### src/rtl/shot_pool_if.sv
// Bus between the shot pool and its users: spawn/move/delete controls in,
// registered read port, valid mask and spawn status out.
interface shot_pool_if #(
   parameter int SHOTS = 8,
   parameter int X_W   = 10,
   parameter int Y_W   = 9,
   parameter int DIR_W = 6,
   parameter int VEL_W = 4
);
   localparam int AW   = (SHOTS > 1) ? $clog2(SHOTS) : 1;
   localparam int CW   = $clog2(SHOTS + 1);
   localparam int RD_W = 1 + X_W + Y_W + DIR_W;

   logic              move_tick;
   logic              shoot;
   logic [X_W-1:0]    spawn_x;
   logic [Y_W-1:0]    spawn_y;
   logic [DIR_W-1:0]  spawn_dir;
   logic [VEL_W-1:0]  spawn_vx;
   logic [VEL_W-1:0]  spawn_vy;
   logic              del_valid;
   logic [AW-1:0]     del_addr;
   logic [AW-1:0]     rd_addr;
   logic [RD_W-1:0]   rd_data;
   logic [SHOTS-1:0]  valid_mask;
   logic [CW-1:0]     active_count;
   logic              spawn_ack;
   logic [AW-1:0]     spawn_slot;
   logic              spawn_drop;

   modport master (
      output move_tick, shoot, spawn_x, spawn_y, spawn_dir, spawn_vx, spawn_vy,
             del_valid, del_addr, rd_addr,
      input  rd_data, valid_mask, active_count, spawn_ack, spawn_slot, spawn_drop
   );

   modport slave (
      input  move_tick, shoot, spawn_x, spawn_y, spawn_dir, spawn_vx, spawn_vy,
             del_valid, del_addr, rd_addr,
      output rd_data, valid_mask, active_count, spawn_ack, spawn_slot, spawn_drop
   );
endinterface

### src/rtl/shot_pool.sv
// Projectile slot pool: allocate on shoot, advance on move_tick, retire on expiry,
// screen exit or delete. Define SHOT_WRAP_EN to wrap off-screen shots instead of freeing them.
module shot_pool #(
   parameter int SHOTS    = 8,
   parameter int X_W      = 10,
   parameter int Y_W      = 9,
   parameter int DIR_W    = 6,
   parameter int VEL_W    = 4,
   parameter int LIFE_W   = 6,
   parameter int LIFETIME = 40,
   parameter int COOLDOWN = 4,
   parameter int X_MAX    = 639,
   parameter int Y_MAX    = 479
) (
   input logic        clock,
   input logic        reset_n,
   shot_pool_if.slave bus
);
   localparam int AW   = (SHOTS > 1) ? $clog2(SHOTS) : 1;
   localparam int CW   = $clog2(SHOTS + 1);
   localparam int CDW  = (COOLDOWN > 0) ? $clog2(COOLDOWN + 1) : 1;
   localparam int RD_W = 1 + X_W + Y_W + DIR_W;

   logic [SHOTS-1:0]             valid, valid_nx;
   logic [SHOTS-1:0][X_W-1:0]    x, mx;
   logic [SHOTS-1:0][Y_W-1:0]    y, my;
   logic [SHOTS-1:0][DIR_W-1:0]  dir;
   logic [SHOTS-1:0][VEL_W-1:0]  vx, vy;
   logic [SHOTS-1:0][LIFE_W-1:0] life;
   logic [SHOTS-1:0]             off, del_hit, spawn_hit, move_hit;
   logic [CDW-1:0]               cd;
   logic [AW-1:0]                alloc;
   logic                         free_found, spawn_ok;
   logic [CW-1:0]                cnt_nx;

   logic [RD_W-1:0] rd_data_q;
   logic [CW-1:0]   count_q;
   logic            ack_q, drop_q;
   logic [AW-1:0]   slot_q;

   // Lowest free slot, judged on pre-edge valid so a same-cycle delete is not reused.
   always_comb begin
      free_found = 1'b0;
      alloc      = '0;
      for (int i = SHOTS - 1; i >= 0; i--) begin
         if (!valid[i]) begin
            free_found = 1'b1;
            alloc      = AW'(i);
         end
      end
   end

   assign spawn_ok = bus.shoot && (cd == '0) && free_found;

   for (genvar g = 0; g < SHOTS; g++) begin : g_mv
      logic [X_W:0] sx;
      logic [Y_W:0] sy;
      logic         x_lo, x_hi, y_lo, y_hi;
      assign sx   = {1'b0, x[g]} + {{(X_W + 1 - VEL_W){vx[g][VEL_W-1]}}, vx[g]};
      assign sy   = {1'b0, y[g]} + {{(Y_W + 1 - VEL_W){vy[g][VEL_W-1]}}, vy[g]};
      assign x_lo = sx[X_W];
      assign y_lo = sy[Y_W];
      assign x_hi = !sx[X_W] && (sx[X_W-1:0] > X_W'(X_MAX));
      assign y_hi = !sy[Y_W] && (sy[Y_W-1:0] > Y_W'(Y_MAX));
`ifdef SHOT_WRAP_EN
      assign mx[g] = x_lo ? sx[X_W-1:0] + X_W'(X_MAX + 1) :
                     x_hi ? sx[X_W-1:0] - X_W'(X_MAX + 1) : sx[X_W-1:0];
      assign my[g] = y_lo ? sy[Y_W-1:0] + Y_W'(Y_MAX + 1) :
                     y_hi ? sy[Y_W-1:0] - Y_W'(Y_MAX + 1) : sy[Y_W-1:0];
      assign off[g] = 1'b0;
`else
      assign mx[g]  = sx[X_W-1:0];
      assign my[g]  = sy[Y_W-1:0];
      assign off[g] = x_lo | x_hi | y_lo | y_hi;
`endif
      // Deleting a free slot is a no-op, so it never blocks a spawn into that slot.
      assign del_hit[g]   = bus.del_valid && (bus.del_addr == AW'(g)) && valid[g];
      assign spawn_hit[g] = !del_hit[g] && spawn_ok && (alloc == AW'(g));
      assign move_hit[g]  = !del_hit[g] && !spawn_hit[g] && valid[g] && bus.move_tick;
   end

   always_comb begin
      valid_nx = valid;
      cnt_nx   = '0;
      for (int i = 0; i < SHOTS; i++) begin
         if (del_hit[i])
            valid_nx[i] = 1'b0;
         else if (spawn_hit[i])
            valid_nx[i] = 1'b1;
         else if (move_hit[i] && ((life[i] == LIFE_W'(1)) || off[i]))
            valid_nx[i] = 1'b0;
         cnt_nx = cnt_nx + CW'(valid_nx[i]);
      end
   end

   always_ff @(posedge clock) begin
      if (!reset_n) begin
         valid     <= '0;
         x         <= '0;
         y         <= '0;
         dir       <= '0;
         vx        <= '0;
         vy        <= '0;
         life      <= '0;
         cd        <= '0;
         rd_data_q <= '0;
         count_q   <= '0;
         ack_q     <= 1'b0;
         drop_q    <= 1'b0;
         slot_q    <= '0;
      end else begin
         valid <= valid_nx;
         for (int i = 0; i < SHOTS; i++) begin
            if (spawn_hit[i]) begin
               x[i]    <= bus.spawn_x;
               y[i]    <= bus.spawn_y;
               dir[i]  <= bus.spawn_dir;
               vx[i]   <= bus.spawn_vx;
               vy[i]   <= bus.spawn_vy;
               life[i] <= LIFE_W'(LIFETIME);
            end else if (move_hit[i]) begin
               x[i]    <= mx[i];
               y[i]    <= my[i];
               life[i] <= life[i] - LIFE_W'(1);
            end
         end
         if (spawn_ok)
            cd <= CDW'(COOLDOWN);
         else if (bus.move_tick && (cd != '0))
            cd <= cd - CDW'(1);
         ack_q  <= spawn_ok;
         drop_q <= bus.shoot && !spawn_ok;
         if (spawn_ok)
            slot_q <= alloc;
         count_q <= cnt_nx;
         if (int'(bus.rd_addr) < SHOTS)
            rd_data_q <= {valid[bus.rd_addr], x[bus.rd_addr], y[bus.rd_addr], dir[bus.rd_addr]};
         else
            rd_data_q <= '0;
      end
   end

   assign bus.rd_data      = rd_data_q;
   assign bus.valid_mask   = valid;
   assign bus.active_count = count_q;
   assign bus.spawn_ack    = ack_q;
   assign bus.spawn_slot   = slot_q;
   assign bus.spawn_drop   = drop_q;
endmodule

### src/flat_wrapper.sv
// flat-port wrapper written by rule: the top's interface ports become plain ports
module shot_pool_flat 
#(
   parameter int SHOTS    = 8,
   parameter int X_W      = 10,
   parameter int Y_W      = 9,
   parameter int DIR_W    = 6,
   parameter int VEL_W    = 4,
   parameter int LIFE_W   = 6,
   parameter int LIFETIME = 40,
   parameter int COOLDOWN = 4,
   parameter int X_MAX    = 639,
   parameter int Y_MAX    = 479
)
  (clock, reset_n, bus_move_tick, bus_shoot, bus_spawn_x, bus_spawn_y, bus_spawn_dir, bus_spawn_vx, bus_spawn_vy, bus_del_valid, bus_del_addr, bus_rd_addr, bus_rd_data, bus_valid_mask, bus_active_count, bus_spawn_ack, bus_spawn_slot, bus_spawn_drop);
  shot_pool_if #(.SHOTS(SHOTS), .X_W(X_W), .Y_W(Y_W), .DIR_W(DIR_W), .VEL_W(VEL_W)) bus_i ();
  input logic clock;
  input logic reset_n;
  input wire logic [$bits(bus_i.move_tick)-1:0] bus_move_tick;
  input wire logic [$bits(bus_i.shoot)-1:0] bus_shoot;
  input wire logic [$bits(bus_i.spawn_x)-1:0] bus_spawn_x;
  input wire logic [$bits(bus_i.spawn_y)-1:0] bus_spawn_y;
  input wire logic [$bits(bus_i.spawn_dir)-1:0] bus_spawn_dir;
  input wire logic [$bits(bus_i.spawn_vx)-1:0] bus_spawn_vx;
  input wire logic [$bits(bus_i.spawn_vy)-1:0] bus_spawn_vy;
  input wire logic [$bits(bus_i.del_valid)-1:0] bus_del_valid;
  input wire logic [$bits(bus_i.del_addr)-1:0] bus_del_addr;
  input wire logic [$bits(bus_i.rd_addr)-1:0] bus_rd_addr;
  output wire logic [$bits(bus_i.rd_data)-1:0] bus_rd_data;
  output wire logic [$bits(bus_i.valid_mask)-1:0] bus_valid_mask;
  output wire logic [$bits(bus_i.active_count)-1:0] bus_active_count;
  output wire logic [$bits(bus_i.spawn_ack)-1:0] bus_spawn_ack;
  output wire logic [$bits(bus_i.spawn_slot)-1:0] bus_spawn_slot;
  output wire logic [$bits(bus_i.spawn_drop)-1:0] bus_spawn_drop;
  assign bus_i.move_tick = bus_move_tick;
  assign bus_i.shoot = bus_shoot;
  assign bus_i.spawn_x = bus_spawn_x;
  assign bus_i.spawn_y = bus_spawn_y;
  assign bus_i.spawn_dir = bus_spawn_dir;
  assign bus_i.spawn_vx = bus_spawn_vx;
  assign bus_i.spawn_vy = bus_spawn_vy;
  assign bus_i.del_valid = bus_del_valid;
  assign bus_i.del_addr = bus_del_addr;
  assign bus_i.rd_addr = bus_rd_addr;
  assign bus_rd_data = bus_i.rd_data;
  assign bus_valid_mask = bus_i.valid_mask;
  assign bus_active_count = bus_i.active_count;
  assign bus_spawn_ack = bus_i.spawn_ack;
  assign bus_spawn_slot = bus_i.spawn_slot;
  assign bus_spawn_drop = bus_i.spawn_drop;
  shot_pool #(.SHOTS(SHOTS), .X_W(X_W), .Y_W(Y_W), .DIR_W(DIR_W), .VEL_W(VEL_W), .LIFE_W(LIFE_W), .LIFETIME(LIFETIME), .COOLDOWN(COOLDOWN), .X_MAX(X_MAX), .Y_MAX(Y_MAX)) u_core (.clock(clock), .reset_n(reset_n), .bus(bus_i));
endmodule
### config.mk
export PLATFORM = asap7
export DESIGN_NAME = shot_pool_flat
export DESIGN_NICKNAME = d
export VERILOG_FILES = /design/src/rtl/shot_pool_if.sv /design/src/rtl/shot_pool.sv /design/src/flat_wrapper.sv
export SDC_FILE = /design/constraint.sdc
export NUM_CORES = 1
export LEC_CHECK = 0
export ABC_AREA = 0
export BUFFER_PORTS_ARGS = -buffer_cell BUFx2_ASAP7_75t_R
export CAP_MARGIN = 20
export CORE_MARGIN = 2
export CORE_UTILIZATION = 62
export CORNER = WC
export DETAILED_ROUTE_END_ITERATION = 10
export PLACE_DENSITY = 0.82
export SLEW_MARGIN = 15
export SYNTH_ARGS = -nofsm -noshare
export SYNTH_HDL_FRONTEND = slang
export SYNTH_SLANG_ARGS = --single-unit
### constraint.sdc
# times in ps, capacitances in fF
create_clock -name clock -period 1230 [get_ports clock]
set_clock_uncertainty 10 [all_clocks]
set_input_delay 123 -clock clock [delete_from_list [all_inputs] [get_ports clock]]
set_output_delay 123 -clock clock [all_outputs]
set_load 1 [all_outputs]
==> qor.csv, run 1 <==
stage;metric;value;unit
sta;Slew @ Worst Pin;274;ps
outcome;status;finished clean;
synth;main flop type after synthesis;DFFHQNx1;
sta;Fmax;859;MHz
cells_and_area;nets@finish;2832;
critical_path;Crit Path Category;reg -> reg;
clock_network;postcts setup bufs;0;
sta;setup ws final;66.4;ps
global_route;largest net degree at the start of global routing;121;
detailed_routing;Iter 0 DRT Violations;866;
placement;pre-CTS setup slack;104;ps
clock_network;CTS root buf;BUFx8;
cells_and_area;Post-Layout Cell Count;2939;
clock_network;clock sink count;358;
clock_network;Worst-path clk slew;25;ps
global_route;gr usage total;0.137;
detailed_routing;via-per-instance ratio;9.32;
synth;Synth area leader;DFFHQNx1;
synth;Syn Nets;3063;
cells_and_area;ant diodes;0;
synth;Avg Inst Size Synth;0.119;µm²
die;initial core utilization;0.634;
critical_path;Startpoint Class;flop;
cells_and_area;Layout area overhead;-1.06;%
clock_network;cts hold-fix bufs;0;
sta;sum of negative setup slack;0;ps
sta;Final Cycle Share;0.946;
synth;ranking of synthesized cells by area;DFFHQNx1, OA211x2, BUFx2, OA21x2, XNOR2x2;
worst_hold_path;HP Class;in -> reg;
critical_path;CP dominant cell by count;FAx1;
pwr;VDD IR max;0.955;mV
clock_network;post-cts resize count;0;
critical_path;Critical Path RT;1329;ps
clock_network;CTS tree;built;
die;Die Y;27.9;µm
cells_and_area;share of cells above drive strength 1;0.353;
critical_path;Data arrival, critical path;1262;ps
critical_path;Slowest cell on crit path;FAx1;
clock_network;CTS Buf Count;22;
synth;post-synth cell types;46;
critical_path;CP endpoint kind;flop;
sta;Max-slew headroom;0.145;
die;die width;27.9;µm
placement;placed cell count;2900;
detailed_routing;1st-pass router iterations;6;
die;row count;87;
detailed_routing;post-route ant nets;0;
die;I/O pins;87;
synth;Syn Std Cell Area;354;µm²
detailed_routing;final wirelength;9.31;mm
detailed_routing;drt wl/cell;3.17;µm
placement;GPL Wtd Cong;0.668;
synth;Warnings, synthesis;1;
synth;Yosys reg bits;358;
synth;sequential area share after synthesis;0.295;
sta;Final Setup Violations;0;
critical_path;Cell Chain, Critical Path;NOR2x1 -> FAx1 -> MAJx2 -> MAJx2 -> AND4x1 -> AO21x1 -> XNOR2x2 -> OR4x1 -> NAND2x1 -> AOI21x1 -> OA22x2 -> FAx1 -> XNOR2x2 -> FAx1 -> INVx1 -> FAx1 -> XOR2x2 -> AO21x1 -> AND3x2;
clock_network;CTS H-Tree Depth;1;
sta;Tmin final;1164;ps
synth;cell count after synthesis;2982;
pwr;pwr dens;1730;nW/µm²
critical_path;max incr delay on CP;128;ps
die;Die ar.;779;µm²
cells_and_area;most common cell after layout, fill and taps aside;DFFHQNx1;
clock_network;Bufs on Longest Clock Path;3;
placement;port bufs;86;
clock_network;Clock Latency Late Sink;139;ps
die;Core ar.;559;µm²
cells_and_area;cell area after layout;351;µm²
placement;dpl cell area;341;µm²
global_route;vias in the first global route;23500;
detailed_routing;DR vias;27400;
run;MaxCap Viol Count;0;
synth;fraction of registers with async set/reset;0;
pwr;total chip power;607;µW
global_route;first-pass GRT wire length;13.5;mm
critical_path;worst-path maximum fanout;6;
sta;RSZ-0062 raised after global routing;no;
global_route;grt ovf;0;
placement;post-DP HPWL;6.38;mm
synth;Yosys top cell area share;0.295;
sta;final hold violation count;0;
detailed_routing;DRC viols;0;
sta;final slew viol count;0;
pwr;LEAKAGE;4980;nW
cells_and_area;commonest cells after routing, fill and taps aside;DFFHQNx1, INVx1, OA211x2;
[report_power, final]
part	switching (mW)	leakage (nW)	internal [mW]
clock	0.103	198	0.118
sequential	0.00870	916	0.283
combinational	0.0494	3860	0.0401
total	0.161	4980	0.442
[sequential cells by signal, summed over array words and instances (netlist names)]
name	flops
u_core.bus.rd_data	26
u_core.vy	32
u_core.cd	3
u_core.bus.spawn_drop	1
u_core.vx	32
u_core.bus.spawn_ack	1
u_core.dir	48
u_core.bus.valid_mask	8
u_core.life	48
u_core.bus.spawn_slot	3
u_core.x	80
u_core.bus.active_count	4
u_core.y	72
[metal layers]
metal / routed length, µm / GRT usage
M5: 351 / 0.0291
M3: 4530 / 0.283
M6: 21 / 0.00167
M4: 1600 / 0.0511
M7: 0 / 0
M2: 2820 / 0.303
[per-stage QoR]
step | hold WS (ps) | utilization
floorplan | 89.3 | -
global placement | 99.8 | 0.610
detailed placement | 102 | 0.610
CTS | 1.52 | 0.627
global route | 24.5 | 0.627
finish | 30.5 | 0.627
[cells in the mapped netlist, drive strengths merged (31+ instances only)]
| library cell | count |
|---|---|
| AOI21 | 42 |
| XNOR2 | 125 |
| OR4 | 56 |
| BUF | 372 |
| XOR2 | 31 |
| OA21 | 208 |
| NOR2 | 165 |
| OR2 | 58 |
| AND2 | 87 |
| OA211 | 255 |
| DFFHQN | 358 |
| OR3 | 97 |
| AND3 | 128 |
| AO21 | 121 |
| INV | 330 |
| AO32 | 114 |
| NAND2 | 201 |
| FA | 37 |
| AND4 | 54 |
[final cells by class]
| cell class | instances | area [µm²] |
|---|---|---|
| fillers | 2820 | 209 |
| multi-input cells | 1922 | 208 |
| flip-flops and latches | 358 | 104 |
| inverters | 330 | 14.5 |
| repair buffers | 117 | 9.08 |
| clock buffers | 31 | 8.54 |
| well taps | 174 | 5.07 |
| clock inverters | 7 | 0.962 |
[cell families (layout without fill, tap and decap cells)]
group	after synthesis	count (layout)	share of synthesized area
AO/OA/AOI/OAI	828	828	0.262
XOR/XNOR	156	156	0.0706
adder cells (fa/ha/maj)	60	60	0.0298
buffers and inverters	702	485	0.118
flip-flops	358	358	0.295
AND/OR/NAND/NOR	878	878	0.225
[critical path: cells and delay by family (launching register included)]
family	cells	cell delay, ps
buf+inv	1	34
simple gates	5	217
fa+ha+maj	6	437
xor+xnor	3	207
flops	1	108
compound gates	4	122
[worst paths after layout]
| check | slack (ps) | startpoint | depth (start not counted) | to |
|---|---|---|---|---|
| worst max-delay path | 66 | u_core.y[18] | 19 | u_core.bus.active_count[1] |
| worst min-delay path | 30 | bus_shoot | 3 | u_core.bus.spawn_drop |
| worst max register to register | 66 | u_core.y[18] | 19 | u_core.bus.active_count[1] |
| worst min register to register | 104 | u_core.dir[5] | 2 | u_core.dir[5] |
No activity file was read; power rests on OpenSTA's default activity.
==> run 2: changes to the inputs <==
Settings changed: ABC_AREA 0 to 1, CORE_UTILIZATION 62 to 45, PLACE_DENSITY 0.82 to default.
==> qor.csv, run 2 <==
stage;metric;value;unit
outcome;status;finished clean;
detailed_routing;DR vias;26200;
synth;main flop type after synthesis;DFFHQNx1;
global_route;vias in the first global route;23200;
synth;Syn Std Cell Area;349;µm²
die;die width;31.9;µm
clock_network;Worst-path clk slew;25;ps
clock_network;post-cts resize count;0;
critical_path;worst-path maximum fanout;12;
sta;Max-slew headroom;0.156;
synth;Yosys top cell area share;0.299;
pwr;P_int;467;µW
worst_hold_path;Hold Crit Endpoint;u_core.life[5];
pwr;pwr dens;1780;nW/µm²
worst_hold_path;HP Class;in -> reg;
pwr;switch share;0.271;
detailed_routing;Iter 0 DRT Violations;555;
synth;Warnings, synthesis;1;
sta;final hold violation count;0;
cells_and_area;biggest regs;u_core.x x80, u_core.y x72;
pwr;total chip power;647;µW
die;Core ar.;766;µm²
clock_network;CTS root buf;BUFx8;
die;row count;102;
synth;post-synth cell types;41;
synth;Yosys reg bits;358;
pwr;NetSw;176;µW
sta;Tmin final;1099;ps
global_route;largest net degree at the start of global routing;79;
cells_and_area;Layout area overhead;3.99;%
critical_path;worst r2r dst;u_core.bus.active_count[2];
placement;post-DP HPWL;6.89;mm
critical_path;Data arrival, critical path;1199;ps
die;initial core utilization;0.456;
critical_path;Startpoint Class;flop;
detailed_routing;drt wl/cell;2.99;µm
global_route;first-pass GRT wire length;13.9;mm
pwr;VDD IR max;1.29;mV
synth;Syn Nets;3012;
placement;GPL Wtd Cong;0.594;
run;MaxCap Viol Count;0;
critical_path;reg2reg path depth;20;
synth;cell count after synthesis;2931;
placement;port bufs;86;
critical_path;Critical Path RT;1330;ps
pwr;sequential share of power;0.457;
sta;Slew @ Worst Pin;270;ps
cells_and_area;most common cell after layout, fill and taps aside;AO21x1;
cells_and_area;share of cells above drive strength 1;0.274;
worst_hold_path;hold path cells;2;
pwr;LEAKAGE;5040;nW
sta;WHS;26.1;ps
critical_path;R2R Setup Slk;131;ps
sta;sum of negative setup slack;0;ps
sta;final slew viol count;0;
sta;Final Setup Violations;0;
critical_path;CP endpoint kind;flop;
synth;ranking of synthesized cells by area;DFFHQNx1, AO21x1, XOR2x2, OA21x2, AOI21x1;
cells_and_area;ant diodes;0;
sta;Fmax;910;MHz
pwr;Comb power frac;0.180;
synth;sequential area share after synthesis;0.299;
cells_and_area;FF+latch area;104;µm²
placement;pre-CTS setup slack;151;ps
clock_network;CTS Buf Count;23;
global_route;gr usage total;0.110;
critical_path;worst r2r src;u_core.vx[11];
critical_path;Crit Path Category;reg -> reg;
clock_network;Clock Latency Late Sink;141;ps
cells_and_area;multi-input logic area;213;µm²
cells_and_area;max FFs per register;80;
synth;Synth top cells by count;AO21x1, INVx1, DFFHQNx1;
clock_network;CTS tree;built;
die;I/O pins;87;
sta;setup ws final;131;ps
sta;Final Cycle Share;0.893;
cells_and_area;commonest cells after routing, fill and taps aside;AO21x1, INVx1, DFFHQNx1;
cells_and_area;register with the most flip-flops;u_core.x;
detailed_routing;post-route ant nets;0;
global_route;grt ovf;0;
detailed_routing;final wirelength;9.52;mm
detailed_routing;via-per-instance ratio;8.26;
worst_hold_path;hold_sp;reset_n;
detailed_routing;1st-pass router iterations;6;
synth;most frequent cell after synthesis;AO21x1;
die;Die Y;31.9;µm
synth;Synth area leader;DFFHQNx1;
clock_network;clock sink count;358;
clock_network;CTS H-Tree Depth;1;
synth;fraction of registers with async set/reset;0;
die;Die ar.;1020;µm²
cells_and_area;Fillers;3971;
pwr;clock network power share;0.363;
detailed_routing;DRC viols;0;
synth;Avg Inst Size Synth;0.119;µm²
clock_network;Bufs on Longest Clock Path;3;
sta;RSZ-0062 raised after global routing;no;
cells_and_area;nets@finish;2988;
run 2: cell families after synthesis:
kind of cell | count (synthesis) | share of synthesized area
and+or+nand+nor | 609 | 0.159
buffers and inverters | 587 | 0.0909
DFF | 358 | 0.299
AOI/OAI and AO/OA | 1120 | 0.328
xor gates and xnor gates | 216 | 0.0995
adders and majority gates | 41 | 0.0231
run 2: worst max-delay path by stage:
stage	to	startpoint
3_3_place_gp	u_core.bus.active_count[2]	u_core.vx[11]
2_1_floorplan	u_core.bus.active_count[2]	u_core.x[20]
6_report	u_core.bus.active_count[2]	u_core.vx[11]
4_1_cts	u_core.bus.active_count[2]	u_core.vx[11]
3_5_place_dp	u_core.bus.active_count[2]	u_core.vx[11]
5_1_grt	u_core.bus.active_count[2]	u_core.vx[11]
run 2: what timing repair did:
action	4_1_cts	5_1_grt
endpoints found under the hold margin	1	0
hold buffers	1	0
setup buffers	0	0
run 2: power groups by stage:
stage	combinational (mW)	clock [mW]	sequential (mW)
after floorplan	0.0990	0	0.302
after global placement	0.115	0	0.305
after detailed placement	0.116	0	0.305
after CTS	0.116	0.237	0.296
after global routing	0.122	0.245	0.296
final	0.117	0.235	0.296
run 2: worst max-delay path, stage by stage (launching register included):
cell and delay, ps:
DFFHQNx1 148, NOR2x1 74, AOI211x1 33, AO21x1 41
NOR2x1 20, AO21x1 43, AND2x2 35, AO21x1 42
XOR2x2 60, NAND2x1 17, AOI21x1 20, AOI21x1 19
NOR2x1 33, FAx1 127, XOR2x2 79, FAx1 68
INVx1 29, FAx1 73, OR3x1 55, NAND2x1 19
AOI21x1 19
run 2: through the flow:
stage / area [µm²] / instances / utilization
after CTS: 363 / 3177 / 0.474
final: 363 / 3179 / 0.474
after global routing: 363 / 3179 / 0.474
after global placement: 353 / 3135 / 0.461
after detailed placement: 353 / 3135 / 0.461
after floorplan: 349 / 2931 / -
run 2: layout make-up:
cell class | count | area share
repair buffers | 125 | 0.0266
clock buffers | 37 | 0.0270
inverters | 413 | 0.0506
well taps | 256 | 0.0205
multi-input cells | 1986 | 0.587
clock inverters | 4 | 0.00100
flip-flops and latches | 358 | 0.287
run 2: layer usage:
metal  wire length, µm  vias up  share of wire  GRT usage
M3                4620     1692           0.49      0.226
M5                 234        2          0.025     0.0157
M4                1030      157           0.11     0.0265
M6                   0        0              0          0
M7                   0        -              0          0
M2                3630    14700           0.38      0.262
M1                   -     9662              -          -
==> run 3: changes to the inputs <==
Settings changed: CELL_PAD_IN_SITES_DETAIL_PLACEMENT from default to 0, CELL_PAD_IN_SITES_GLOBAL_PLACEMENT from default to 1, PLACE_DENSITY_LB_ADDON from default to 0.1.
==> qor.csv, run 3 (synthesized netlist as in run 2, its figures left out) <==
stage;metric;value;unit
outcome;status;finished clean;
cells_and_area;most common cell after layout, fill and taps aside;AO21x1;
clock_network;Worst-path clk slew;24;ps
clock_network;clock sink count;358;
cells_and_area;Layout area overhead;3.66;%
cells_and_area;utilization after layout;0.473;
pwr;switch share;0.280;
critical_path;Critical Path RT;1326;ps
critical_path;Startpoint Class;flop;
die;initial core utilization;0.456;
global_route;vias in the first global route;23000;
critical_path;Crit path max-delay family;adder cells;
detailed_routing;Iter 0 DRT Violations;571;
detailed_routing;drt wl/cell;3.06;µm
cells_and_area;share of cells above drive strength 1;0.273;
pwr;clock network power share;0.345;
worst_hold_path;HP Class;in -> reg;
critical_path;Critical path buffers and inverters;1;
clock_network;CTS tree;built;
cells_and_area;biggest regs;u_core.x x80, u_core.y x72;
clock_network;post-cts resize count;0;
clock_network;CTS root buf;BUFx8;
cells_and_area;ant diodes;0;
critical_path;Slowest cell on crit path;DFFHQNx1;
sta;sum of negative setup slack;0;ps
detailed_routing;1st-pass router iterations;4;
critical_path;CP endpoint kind;flop;
die;row count;102;
pwr;VDD IR max;0.971;mV
clock_network;Bufs on Longest Clock Path;3;
pwr;NetSw;176;µW
detailed_routing;via-per-instance ratio;8.22;
sta;Slew @ Worst Pin;272;ps
global_route;largest net degree at the start of global routing;88;
detailed_routing;DR vias;26100;
cells_and_area;FF+latch area;104;µm²
placement;post-DP HPWL;6.95;mm
pwr;Comb power frac;0.185;
sta;Final Setup Violations;0;
sta;Tmin final;1093;ps
pwr;sequential share of power;0.470;
sta;Max-slew headroom;0.150;
global_route;gr usage total;0.112;
sta;Fmax;915;MHz
cells_and_area;multi-input logic area;213;µm²
cells_and_area;nets@finish;2986;
cells_and_area;commonest cells after routing, fill and taps aside;AO21x1, INVx1, DFFHQNx1;
cells_and_area;max FFs per register;80;
sta;RSZ-0062 raised after global routing;no;
pwr;LEAKAGE;5020;nW
die;Core ar.;766;µm²
placement;port bufs;86;
detailed_routing;DRC viols;0;
pwr;pwr dens;1740;nW/µm²
clock_network;CTS Buf Count;23;
critical_path;Crit Path Category;reg -> reg;
placement;pre-CTS setup slack;143;ps
placement;GPL Wtd Cong;0.589;
die;I/O pins;87;
critical_path;worst-path maximum fanout;12;
critical_path;CP startpoint;u_core.vx[11];
sta;Final Cycle Share;0.889;
pwr;P_int;448;µW
critical_path;max incr delay on CP;145;ps
cells_and_area;Fillers;4058;
detailed_routing;final wirelength;9.73;mm
global_route;first-pass GRT wire length;14.1;mm
clock_network;CTS H-Tree Depth;1;
cells_and_area;register with the most flip-flops;u_core.x;
critical_path;Data arrival, critical path;1189;ps
clock_network;Clock Latency Late Sink;138;ps
global_route;grt ovf;0;
detailed_routing;post-route ant nets;0;
sta;final hold violation count;0;
critical_path;worst r2r src;u_core.vx[11];
critical_path;Cell Chain, Critical Path;NOR2x1 -> AOI211x1 -> AO21x1 -> NOR2x1 -> AO21x1 -> AND2x2 -> AO21x1 -> XOR2x2 -> NAND2x1 -> AOI21x1 -> AOI21x1 -> NOR2x1 -> FAx1 -> XOR2x2 -> FAx1 -> INVx1 -> FAx1 -> OR3x1 -> NAND2x1 -> AOI21x1;
die;Die Y;31.9;µm
run;MaxCap Viol Count;0;
sta;final slew viol count;0;
worst_hold_path;hold_sp;bus_spawn_vy[2];
die;die width;31.9;µm
die;Die ar.;1020;µm²
sta;setup ws final;137;ps
run 3: what timing repair did:
item | CTS | global route
setup endpoints to repair | 0 | 0
setup buffers | 0 | 0
hold buffers | 1 | 0
hold endpoints to repair | 1 | 0
run 3: layer usage:
metal / global-route usage / vias to the layer above / routed length (µm)
M7: 0 / - / 0
M6: 0 / 0 / 0
M5: 0.0154 / 2 / 229
M4: 0.0248 / 142 / 905
M3: 0.229 / 1474 / 4660
M2: 0.272 / 14800 / 3930
M1: - / 9652 / -
run 3: final timing paths:
path | depth (start not counted) | slack, ps | to
setup / recovery | 20 | 137 | u_core.bus.active_count[2]
hold / removal | 2 | 31 | u_core.vy[6]
setup reg to reg | 20 | 137 | u_core.bus.active_count[2]
hold reg to reg | 1 | 67 | u_core.dir[26]
run 3: layout make-up:
cell class | instances | area share
multi-input combinational | 1986 | 0.589
timing repair buffer | 123 | 0.0261
inverter | 413 | 0.0508
sequential | 358 | 0.288
clock buffer | 31 | 0.0230
tap | 256 | 0.0206
clock inverter | 9 | 0.00258
run 3: power groups by stage:
stage / sequential, mW / clock (mW) / combinational, mW
after floorplan: 0.302 / 0 / 0.0990
after global placement: 0.305 / 0 / 0.116
after detailed placement: 0.305 / 0 / 0.116
after CTS: 0.296 / 0.219 / 0.116
after global routing: 0.296 / 0.227 / 0.122
final: 0.296 / 0.217 / 0.116
run 3: stage by stage:
step,total power [mW],area [µm²],std cells,hold WS [ps]
floorplan,0.401,349,2931,64.1
global placement,0.421,353,3135,66.5
detailed placement,0.421,353,3135,67.2
CTS,0.631,362,3176,24.0
global route,0.645,362,3176,23.8
finish,0.629,362,3176,31.0
